## src/rtl/serializer_multilane.sv

```systemverilog
// Multi-lane parallel-to-serial shifter with a word-aligned clock lane.
// A one-entry holding register decouples the valid/ready handshake from word boundaries.

module serializer_multilane_lane #(
  parameter int W         = 10,
  parameter int B         = 2,
  parameter int LSB_FIRST = 1
) (
  input  logic         i_clk,
  input  logic         i_rst,
  input  logic         i_load,
  input  logic [W-1:0] i_rst_word,
  input  logic [W-1:0] i_word,
  output logic [B-1:0] o_bits
);
  logic [W-1:0] sh_q, sh_d;

  always_comb begin
    sh_d = (LSB_FIRST != 0) ? (sh_q >> B) : (sh_q << B);
    if (i_load) sh_d = i_word;
  end

  always_ff @(posedge i_clk) begin
    if (i_rst) sh_q <= i_rst_word;
    else       sh_q <= sh_d;
  end

  for (genvar b = 0; b < B; b++) begin : g_bit
    assign o_bits[b] = (LSB_FIRST != 0) ? sh_q[b] : sh_q[W-1-b];
  end
endmodule

module serializer_multilane #(
  parameter int                      p_data_width     = 10,
  parameter int                      p_lanes          = 3,
  parameter int                      p_bits_per_cycle = 2,
  parameter int                      p_lsb_first      = 1,
  parameter logic [p_data_width-1:0] p_idle_word      = '0
) (
  input  logic                                  i_clk,
  input  logic                                  i_rst,
  input  logic                                  i_valid,
  output logic                                  o_ready,
  input  logic [p_lanes*p_data_width-1:0]       i_data,
  output logic [p_lanes*p_bits_per_cycle-1:0]   o_data,
  output logic [p_bits_per_cycle-1:0]           o_clk,
  output logic                                  o_load,
  output logic                                  o_underrun,
  input  logic                                  i_clr_underrun
);
  localparam int W  = p_data_width;
  localparam int B  = p_bits_per_cycle;
  localparam int L  = p_lanes;
  localparam int S  = W / B;
  localparam int SW = (S > 1) ? $clog2(S) : 1;
  localparam logic [SW-1:0] LAST_SLOT = SW'(S - 1);
  // Half ones in the low bits so they leave first through an LSB-first shifter.
  localparam logic [W-1:0]  CLK_PAT   = {{(W/2){1'b0}}, {(W/2){1'b1}}};

  if ((W % B) != 0 || (W % 2) != 0 || !(B == 1 || B == 2) || L < 1) begin : g_param_err
    $error("serializer_multilane: illegal parameter combination");
  end

  typedef struct packed {
    logic                 vld;
    logic [L-1:0][W-1:0]  data;
  } hold_t;

  hold_t               hold_q, hold_d;
  logic [SW-1:0]       slot_q, slot_d;
  logic                load_q, load_d;
  logic                underrun_q, underrun_d;
  logic                load_cycle, accept, underrun_set;
  logic [L-1:0][W-1:0] in_words, load_words;
  logic [L-1:0][B-1:0] lane_bits;

  assign in_words   = i_data;
  assign load_cycle = (slot_q == LAST_SLOT);
  assign o_ready    = ~i_rst & (~hold_q.vld | load_cycle);
  assign accept     = i_valid & o_ready;

  always_comb begin
    slot_d       = load_cycle ? '0 : slot_q + SW'(1);
    hold_d       = hold_q;
    load_words   = hold_q.data;
    underrun_set = 1'b0;
    if (load_cycle) begin
      if (hold_q.vld) begin
        hold_d.vld = accept;
        if (accept) hold_d.data = in_words;
      end else if (accept) begin
        load_words = in_words;
      end else begin
        load_words   = {L{p_idle_word}};
        underrun_set = 1'b1;
      end
    end else if (accept) begin
      hold_d.vld  = 1'b1;
      hold_d.data = in_words;
    end
    load_d = load_cycle;
    // A fresh underrun wins over a simultaneous clear request.
    if (underrun_set)        underrun_d = 1'b1;
    else if (i_clr_underrun) underrun_d = 1'b0;
    else                     underrun_d = underrun_q;
  end

  always_ff @(posedge i_clk) begin
    if (i_rst) begin
      slot_q     <= '0;
      hold_q     <= '0;
      load_q     <= 1'b0;
      underrun_q <= 1'b0;
    end else begin
      slot_q     <= slot_d;
      hold_q     <= hold_d;
      load_q     <= load_d;
      underrun_q <= underrun_d;
    end
  end

  for (genvar k = 0; k < L; k++) begin : g_lane
    serializer_multilane_lane #(.W(W), .B(B), .LSB_FIRST(p_lsb_first)) u_lane (
      .i_clk      (i_clk),
      .i_rst      (i_rst),
      .i_load     (load_cycle),
      .i_rst_word (p_idle_word),
      .i_word     (load_words[k]),
      .o_bits     (lane_bits[k])
    );
  end

  serializer_multilane_lane #(.W(W), .B(B), .LSB_FIRST(1)) u_clk_lane (
    .i_clk      (i_clk),
    .i_rst      (i_rst),
    .i_load     (load_cycle),
    .i_rst_word (CLK_PAT),
    .i_word     (CLK_PAT),
    .o_bits     (o_clk)
  );

  assign o_data     = lane_bits;
  assign o_load     = load_q;
  assign o_underrun = underrun_q;
endmodule

```

## config.mk

```make
export PLATFORM = asap7
export DESIGN_NAME = serializer_multilane
export DESIGN_NICKNAME = d
export VERILOG_FILES = /design/src/rtl/serializer_multilane.sv
export SDC_FILE = /design/constraint.sdc
export NUM_CORES = 1
export LEC_CHECK = 0
export ABC_CLOCK_PERIOD_IN_PS = 328
export BUFFER_PORTS_ARGS = -buffer_cell BUFx2_ASAP7_75t_R
export CORE_MARGIN = 1
export CORE_UTILIZATION = 45
export CORNER = WC
export DETAILED_ROUTE_END_ITERATION = 8
export HOLD_SLACK_MARGIN = 6.0
export PLACE_DENSITY = 0.79
export SYNTH_ARGS = -nofsm -noshare
export SYNTH_HDL_FRONTEND = slang
export SYNTH_SLANG_ARGS = --single-unit
```

## constraint.sdc

```tcl
# times in ps, capacitances in fF
create_clock -name i_clk -period 328 [get_ports i_clk]
set_input_delay 49.2 -clock i_clk [delete_from_list [all_inputs] [get_ports i_clk]]
set_output_delay 49.2 -clock i_clk [all_outputs]
set_load 1 [all_outputs]
```

==> results of run 1 <==
layout by cell type, fill, tap and decap left out, types with 2 or more instances in the layout:
cell type    n
OA211x2     30
NAND2x1      2
BUFx6f      16
BUFx10       2
AO21x2       8
INVx3        3
OAI22x1     30
OA22x2      24
AOI211x1     2
NOR2x1      31
BUFx3       13
OR3x1        3
DFFHQNx1    68
OA21x2       3
AND2x2       8
INVx1       43
INVx2        3
AO21x1      21
BUFx4f       4
BUFx2      101
critical path, cell delays in order, from the launching register on:
cell and delay, ps:
DFFHQNx1 95, NAND2x1 25, BUFx2 40, OA21x2 52
OAI21x1 33, BUFx3 42, BUFx6f 30, AO21x2 30
cell usage after synthesis:
library cell and number:
DFFHQNx1 69, INVx1 44, NOR2x1 31, OA211x2 30
OAI22x1 30, BUFx2 27, OA22x2 24, AO21x1 21
AND2x2 8, AO21x2 8, BUFx3 5, BUFx6f 4
OR3x1 4, INVx2 3, OA21x2 3, AOI211x1 2
NAND2x1 2, AND3x1 1, AND4x2 1, MAJx2 1
NAND2x2 1, OA33x2 1, OAI21x1 1, OR2x2 1
XNOR2x2 1
area by class of cell:
type                       instances  area share, %
clock buffer                      14          2.439
clock inverter                     2         0.2595
inverter                          47          3.788
multi-input combinational        171          35.08
sequential                        69          35.83
tap                               72          3.736
timing repair buffer             123          18.86
state kept, by name, summed over array words and instances (netlist names):
signal              flops
hold_q                 31
slot_q                  3
u_clk_lane.sh_q         3
o_load                  1
g_lane.u_lane.sh_q     30
o_underrun              1
per-layer routing:
metal  GRT usage (%)  up-vias
M3             15.59      233
M6                 0        0
M7                 0        -
M2             18.08     1774
M1                 -     1302
M5             2.048        0
M4             2.742       31
per-stage QoR:
stage               TNS [ps]  utilization (%)
global placement           0            51.48
CTS                   -809.9            56.87
finish                 -1123            58.18
floorplan                  0                -
detailed placement         0            51.48
global route           -1719            58.18
power groups by stage:
stage / clock (mW) / sequential, mW / combinational (mW)
6_report: 0.122 / 0.213 / 0.0763
5_1_grt: 0.128 / 0.214 / 0.0798
4_1_cts: 0.123 / 0.213 / 0.0728
3_5_place_dp: 0 / 0.222 / 0.0613
3_3_place_gp: 0 / 0.222 / 0.0607
2_1_floorplan: 0 / 0.221 / 0.0474
kinds of logic after synthesis:
logic type      count (synthesis)  share of synthesized area, %
flops                          69                         44.89
buf+inv                        83                         11.35
simple gates                   49                         9.759
fa+ha+maj                       1                        0.2928
compound gates                120                         33.34
xor+xnor                        1                        0.3578
what timing repair did:
item	CTS	global route
endpoints found under the setup margin	31	58
setup buffers	9	3
hold endpoints to repair	27	5
pin swaps	4	4
resized for setup	22	13
gates cloned	4	4
hold buffers	29	5
path summary, 6_finish.rpt:
| check | startpoint | to | depth (start not counted) |
|---|---|---|---|
| worst max-delay path | slot_q[0]$_SDFF_PP0_ | hold_q[2]$_SDFFE_PP0P_ | 7 |
| worst min-delay path | i_rst | slot_q[1]$_SDFF_PP0_ | 3 |
| worst max register to register | slot_q[0]$_SDFF_PP0_ | hold_q[2]$_SDFFE_PP0P_ | 7 |
| worst min register to register | g_lane[0].u_lane.sh_q[6]$_SDFF_PP0_ | g_lane[0].u_lane.sh_q[4]$_SDFF_PP0_ | 1 |
==> flow_metrics.env, run 1 <==
export IMPL_wl_per_cell_um=1.859
export IMPL_place_area_um2=49.72
export IMPL_layout_cells_non_filler=498
export IMPL_core_area_um2=96.58
export IMPL_post_route_period_util_pct=112.5
export IMPL_cts_buffers=9
export IMPL_syn2layout_area_growth_pct=25.37
export IMPL_period_needed_ps=369.0
export IMPL_pre_cts_slack_ps=3.977
export IMPL_p_per_area_mw_per_mm2=7319
export IMPL_via_per_inst=6.707
export IMPL_die_w_um=11.98
export IMPL_drive_above_1_share_pct=52.58
export IMPL_fmax_mhz=2710
export IMPL_antennaDiodeCount=0
export IMPL_drt_pass1_iter_count=3
export IMPL_multi_input_area_um2=19.71
export IMPL_violations="negative setup slack"
export IMPL_ios=45
export IMPL_synthTopCellsByArea="DFFHQNx1 (45%), OAI22x1 (9.8%), OA22x2 (7.8%)"
export IMPL_fin_total_pwr_mw=0.4113
export IMPL_cts_tree="built"
export IMPL_finClkSkew_ps=9.568
export IMPL_drc=0
export IMPL_pwr_share_seq_pct=51.9
export IMPL_nFillCells=465
export IMPL_worstPathArrival_ps=441
export IMPL_num_rows=36
export IMPL_yosys_cell_types_count=25
export IMPL_grt_first_pass_wirelength_um=1488
export IMPL_hpwl_um=586.2
export IMPL_numPortBuffers=44
export IMPL_pwr_share_clk_pct=29.6
export IMPL_end_kind="flop"
export IMPL_drv_cap=0
export IMPL_cts_root_buffer="BUFx2"
export IMPL_grt_usage_pct=7.886
export IMPL_relSlewSlack_pct=40.79
export IMPL_cp_required_ps=400
export IMPL_hp_class="input port to flop"
export IMPL_place_gp_congestion=0.5099
export IMPL_outcome="finished, violations left"
export IMPL_route_antenna_remaining_nets=0
export IMPL_dr_max_layer_used="M5"
export IMPL_leakagePower_nw=717.2
export IMPL_critPathMaxFanout=5
export IMPL_nets=455
export IMPL_rsz0062_at_grt="yes"
export IMPL_grt_pass1_vias=3185
export IMPL_clock_path_buffers=2
export IMPL_ff_latch_area_um2=20.14
export IMPL_routed_wl_um=926
export IMPL_syn_area_um2=44.82
export IMPL_die_h_um=11.98
export IMPL_syn_inst=323
export IMPL_cts_sinks=69
export IMPL_synth_seq_area_share_pct=44.89
export IMPL_start_util_pct=46.41
export IMPL_grt_overflow=0
export IMPL_final_cell_area_um2=56.19
export IMPL_worst_slew_pin_slew_ps=189.5
export IMPL_r2r_slack_ps=-41
export IMPL_start_kind="flop"
export IMPL_intPower_mw=0.3015
export IMPL_finalHoldViolCount=0
export IMPL_ir_worst_vdd_mv=3.228
export IMPL_synthesis_nets=357
export IMPL_via_count=3340
export IMPL_die_area_um2=143.5
export IMPL_power_switching_mw=0.1090
export IMPL_grt_max_degree=31
export IMPL_place_inst=428
export IMPL_switching_share_pct=26.51
export IMPL_synth_top_area_share_pct=44.89
export IMPL_worstSkewPairLatency_ps=95
export IMPL_dr_wl_m3_um=449
export IMPL_finalSetupViolCount=49
export IMPL_wl_m4_um=99
export IMPL_layout_setup_ws_ps=-41.02
export IMPL_maxSlewViolCount=0
export IMPL_h_tree_depth=3
export IMPL_synth_top_area_cell="DFFHQNx1"
export IMPL_avgSynthCellArea_um2=0.1388
export IMPL_m2_length_um=351
export IMPL_combPwrFrac_pct=18.6
export IMPL_path_clk_slew_ps=50
export IMPL_whs_ps=17.20
export IMPL_ys_ff_latch=69
export IMPL_ys_warnings_count=1
export IMPL_path_class="flop to flop"
export IMPL_drtIter0Drc=85
(Power assumes the default switching activity.)
==> run 2: changes to the inputs <==
Settings changed: SETUP_SLACK_MARGIN from default to 50.0.
==> flow_metrics.env, run 2 (synthesis results as in run 1) <==
export IMPL_final_cell_area_um2=56.09
export IMPL_cp_cell_sequence="BUFx6f -> INVx4 -> AND4x2 -> OAI21x1 -> BUFx6f -> AO21x2"
export IMPL_grt_first_pass_wirelength_um=1459
export IMPL_worstPathArrival_ps=453
export IMPL_pwr_share_seq_pct=54.7
export IMPL_whs_ps=13.46
export IMPL_route_antenna_remaining_nets=0
export IMPL_nFillCells=483
export IMPL_numPortBuffers=44
export IMPL_largest_register="hold_q"
export IMPL_intPower_mw=0.2848
export IMPL_combPwrFrac_pct=19.2
export IMPL_rsz0062_at_grt="yes"
export IMPL_pwr_share_clk_pct=26.1
export IMPL_routed_wl_um=900
export IMPL_m2_length_um=333
export IMPL_hpwl_um=549.8
export IMPL_start_util_pct=46.41
export IMPL_grt_usage_pct=7.667
export IMPL_nets=456
export IMPL_fmax_mhz=2737
export IMPL_violations="negative setup slack"
export IMPL_outcome="finished, violations left"
export IMPL_cts_root_buffer="BUFx2"
export IMPL_crit_top_cell="BUFx6f"
export IMPL_grt_max_degree=31
export IMPL_switching_share_pct=26.78
export IMPL_drc=0
export IMPL_layout_setup_ws_ps=-37.42
export IMPL_path_clk_slew_ps=51
export IMPL_relSlewSlack_pct=59.54
export IMPL_maxSlewViolCount=0
export IMPL_via_count=3287
export IMPL_worstSkewPairLatency_ps=93
export IMPL_via_per_inst=6.600
export IMPL_power_switching_mw=0.1044
export IMPL_drt_pass1_iter_count=3
export IMPL_final_cell_mix="BUFx2 (99), DFFHQNx1 (68), INVx1 (44), NOR2x1 (31)"
export IMPL_drive_above_1_share_pct=52.35
export IMPL_finClkSkew_ps=9.955
export IMPL_die_area_um2=143.5
export IMPL_leakagePower_nw=728.5
export IMPL_antennaDiodeCount=0
export IMPL_clock_path_buffers=2
export IMPL_finalSetupViolCount=61
export IMPL_drtIter0Drc=77
export IMPL_layout_cells_non_filler=498
export IMPL_ir_worst_vdd_mv=2.507
export IMPL_final_common_cell="BUFx2"
export IMPL_cts_tree="built"
export IMPL_cp_required_ps=415
export IMPL_place_inst=427
export IMPL_core_area_um2=96.58
export IMPL_die_h_um=11.98
export IMPL_die_w_um=11.98
export IMPL_drv_cap=0
export IMPL_ios=45
export IMPL_reg_top3="hold_q: 31 flops, g_lane.u_lane.sh_q: 30 flops"
export IMPL_largest_reg_flops=31
export IMPL_critPathMaxFanout=20
export IMPL_fin_tns_setup_ps=-1830
export IMPL_h_tree_depth=3
export IMPL_wl_per_cell_um=1.807
export IMPL_hp_class="input port to flop"
export IMPL_cp_slowest_stage_delay_ps=105
export IMPL_finalHoldViolCount=0
export IMPL_end_kind="flop"
export IMPL_path_class="flop to flop"
export IMPL_p_per_area_mw_per_mm2=6952
export IMPL_cts_sinks=69
export IMPL_dr_wl_m3_um=434
export IMPL_num_rows=36
export IMPL_period_needed_ps=365.4
export IMPL_fin_util_pct=58.08
export IMPL_place_area_um2=49.66
export IMPL_wl_m4_um=100
export IMPL_worst_slew_pin_slew_ps=129.5
export IMPL_post_route_period_util_pct=111.4
export IMPL_syn2layout_area_growth_pct=25.15
export IMPL_critPathSlowestCell="DFFHQNx2"
export IMPL_grt_overflow=0
export IMPL_grt_pass1_vias=3167
export IMPL_start_kind="flop"
export IMPL_place_gp_congestion=0.5258
export IMPL_cts_buffers=9
==> run 2: critical path, delay by kind of cell (launching register included) <==
family / cells / cell delay (ps)
buffers and inverters: 3 / 96
flip-flops: 1 / 105
AO/OA/AOI/OAI: 2 / 78
AND/OR/NAND/NOR: 1 / 77
==> run 2: layout make-up <==
type                    instances  area [um2]  area share [%]
flip-flops and latches         69       20.14           35.90
inverters                      47       2.187           3.899
well taps                      72       2.100           3.743
multi-input cells             171       19.71           35.14
repair buffers                124       10.77           19.21
clock inverters                 1     0.07290          0.1300
clock buffers                  14       1.108           1.976
==> run 2: stage by stage <==
stage	power, mW	setup WS, ps
after CTS	0.3875	-37.24
after global placement	0.2818	-1.044
after global routing	0.4011	-51.15
final	0.3899	-37.42
after floorplan	0.2696	10.09
after detailed placement	0.2825	-5.969
==> run 2: path summary, 6_finish.rpt <==
path                                                          start                             endpoint  slack [ps]  cells past startpoint
worst max-delay path                        hold_q[30]$_SDFFE_PP0P_              hold_q[13]$_SDFFE_PP0P_         -37                      6
worst min-delay path                                        i_valid              o_underrun$_SDFFE_PP0P_          13                      4
worst max register to register              hold_q[30]$_SDFFE_PP0P_              hold_q[13]$_SDFFE_PP0P_         -37                      6
worst min register to register  g_lane[1].u_lane.sh_q[5]$_SDFF_PP0_  g_lane[1].u_lane.sh_q[3]$_SDFF_PP0_          57                      1
==> run 2: power groups by stage <==
stage               Sequential [mW]  Combinational (mW)  Clock, mW
global route                  0.214              0.0785      0.109
CTS                           0.213              0.0719      0.102
finish                        0.213              0.0750      0.102
detailed placement            0.222              0.0603          0
floorplan                     0.221              0.0482          0
global placement              0.222              0.0598          0
==> run 2: repair_timing <==
item / CTS / global route
endpoints found under the setup margin: 67 / 75
endpoints found under the hold margin: 27 / 4
pin swaps: 12 / 12
gates cloned: 5 / 1
gates resized for setup: 26 / 19
hold buffers: 29 / 4
setup buffers: 12 / 5
==> run 2: per-layer routing <==
metal / share of wire, % / global-route usage (%) / up-vias
M1: - / - / 1303
M2: 37 / 17.50 / 1722
M3: 48 / 14.93 / 231
M4: 11 / 2.226 / 31
M5: 3.6 / 2.862 / 0
M6: 0 / 0 / 0
M7: 0 / 0 / -
==> run 3: changes to the inputs <==
Settings changed: CORE_UTILIZATION 45 to 36, CTS_CLUSTER_DIAMETER from default to 15, PLACE_DENSITY 0.79 to 0.68.
==> flow_metrics.env, run 3 (synthesis results as in run 1) <==
export IMPL_multi_input_area_um2=19.71
export IMPL_wl_per_cell_um=1.946
export IMPL_r2r_end="hold_q[20]$_SDFFE_PP0P_"
export IMPL_grt_overflow=0
export IMPL_cts_tree="built"
export IMPL_grt_first_pass_wirelength_um=1493
export IMPL_cp_required_ps=394
export IMPL_die_area_um2=173.1
export IMPL_largest_register="hold_q"
export IMPL_h_tree_depth=3
export IMPL_post_route_period_util_pct=108.5
export IMPL_grt_max_degree=29
export IMPL_layout_setup_ws_ps=-27.99
export IMPL_end_kind="flop"
export IMPL_ff_latch_area_um2=20.14
export IMPL_finClkSkew_ps=5.992
export IMPL_hpwl_um=591.8
export IMPL_maxSlewViolCount=0
export IMPL_core_area_um2=123.1
export IMPL_fmax_mhz=2809
export IMPL_period_needed_ps=356.0
export IMPL_finalSetupViolCount=31
export IMPL_leakagePower_nw=693.5
export IMPL_numPortBuffers=44
export IMPL_r2r_slack_ps=-28
export IMPL_drc=0
export IMPL_worstSkewPairLatency_ps=91
export IMPL_final_common_cell="DFFHQNx1"
export IMPL_worstPathArrival_ps=422
export IMPL_outcome="finished, violations left"
export IMPL_r2r_start="slot_q[1]$_SDFF_PP0_"
export IMPL_drv_cap=0
export IMPL_clock_path_buffers=2
export IMPL_start_kind="flop"
export IMPL_hp_class="input port to flop"
export IMPL_drtIter0Drc=63
export IMPL_path_clk_slew_ps=33
export IMPL_grt_pass1_vias=3087
export IMPL_drt_pass1_iter_count=4
export IMPL_whs_ps=10.56
export IMPL_drive_above_1_share_pct=48.87
export IMPL_whs_path_depth=4
export IMPL_antennaDiodeCount=0
export IMPL_via_per_inst=6.599
export IMPL_nFillCells=613
export IMPL_relSlewSlack_pct=66.93
export IMPL_largest_reg_flops=31
export IMPL_start_util_pct=36.40
export IMPL_violations="negative setup slack"
export IMPL_cts_root_buffer="BUFx4"
export IMPL_reg_top3="hold_q: 31 flops, g_lane.u_lane.sh_q: 30 flops"
export IMPL_min_to="g_lane[0].u_lane.sh_q[3]$_SDFF_PP0_"
export IMPL_routed_wl_um=932
export IMPL_finalHoldViolCount=0
export IMPL_worst_slew_pin_slew_ps=105.8
export IMPL_reg2regPathDepth=7
export IMPL_syn2layout_area_growth_pct=21.89
export IMPL_cts_sinks=69
export IMPL_route_antenna_remaining_nets=0
export IMPL_nets=427
export IMPL_critPathMaxFanout=8
export IMPL_rsz0062_at_grt="yes"
export IMPL_final_cell_area_um2=54.63
export IMPL_cts_buffers=9
export IMPL_die_h_um=13.16
export IMPL_final_cell_mix="DFFHQNx1 (68), BUFx2 (67), INVx1 (44), NOR2x1 (31)"
export IMPL_p_per_area_mw_per_mm2=7628
export IMPL_die_w_um=13.16
export IMPL_path_class="flop to flop"
export IMPL_via_count=3161
export IMPL_ir_worst_vdd_mv=3.044
export IMPL_num_rows=41
export IMPL_ios=45
export IMPL_place_gp_congestion=0.5223
export IMPL_hp_start="i_data[3]"
export IMPL_place_area_um2=50.29
export IMPL_grt_usage_pct=6.690
-- run 3: final cells by class --
| class | instances | share of cell area (%) |
|---|---|---|
| Tap cell | 82 | 4.377 |
| Clock buffer | 15 | 2.962 |
| Timing Repair Buffer | 95 | 15.77 |
| Multi-Input combinational cell | 171 | 36.08 |
| Inverter | 47 | 3.950 |
| Sequential cell | 69 | 36.86 |
-- run 3: timing repair --
action                                  CTS  global route
endpoints found under the setup margin   62            66
setup buffers                             6             2
pin swaps                                 4             1
hold buffers                              2            10
gates cloned                              3             2
gates resized for setup                  24             7
endpoints found under the hold margin     1            10
-- run 3: metal layers --
layer | wire (um) | vias to the layer above | global-route usage, %
M7 | 0 | - | 0
M6 | 0 | 0 | 0
M5 | 35 | 0 | 2.756
M4 | 71 | 33 | 2.158
M3 | 439 | 174 | 12.59
M2 | 385 | 1709 | 15.38
M1 | - | 1245 | -
-- run 3: worst max-delay path: stages (launching register included) --
cell and delay, ps:
DFFHQNx1 87, NAND2x1 23, BUFx2 37, OA21x2 47, BUFx6f 34, BUFx6f 30
OA211x2 49, AOI211x1 22
-- run 3: how the worst max path moves through the flow --
stage                                  startpoint                      end  slack [ps]  depth (start not counted)
after floorplan              slot_q[2]$_SDFF_PP0_   hold_q[2]$_SDFFE_PP0P_          10                          5
after global routing         slot_q[0]$_SDFF_PP0_                  o_ready         -40                          4
after global placement    hold_q[30]$_SDFFE_PP0P_   hold_q[3]$_SDFFE_PP0P_          -2                          5
after CTS                    slot_q[0]$_SDFF_PP0_                  o_ready         -27                          4
after detailed placement  hold_q[30]$_SDFFE_PP0P_   hold_q[8]$_SDFFE_PP0P_          -8                          5
final                        slot_q[1]$_SDFF_PP0_  hold_q[20]$_SDFFE_PP0P_         -28                          7
-- run 3: through the flow --
step / cells / total power, mW / setup WS (ps) / utilization, % / TNS, ps
after floorplan: 323 / 0.2696 / 10.09 / - / 0
after global placement: 439 / 0.2839 / -2.117 / 40.84 / -11.81
after detailed placement: 439 / 0.2843 / -8.368 / 40.84 / -118.5
after CTS: 465 / 0.4137 / -26.91 / 43.33 / -239.7
after global routing: 479 / 0.4294 / -40.05 / 44.36 / -766.5
final: 479 / 0.4167 / -27.99 / 44.36 / -567.0
-- run 3: power by group --
part / internal [mW] / switching, mW / leakage (nW) / total (mW)
registers: 0.208 / 0.00604 / 184 / 0.214
clock network: 0.0660 / 0.0639 / 26.6 / 0.130
logic: 0.0374 / 0.0344 / 483 / 0.0723
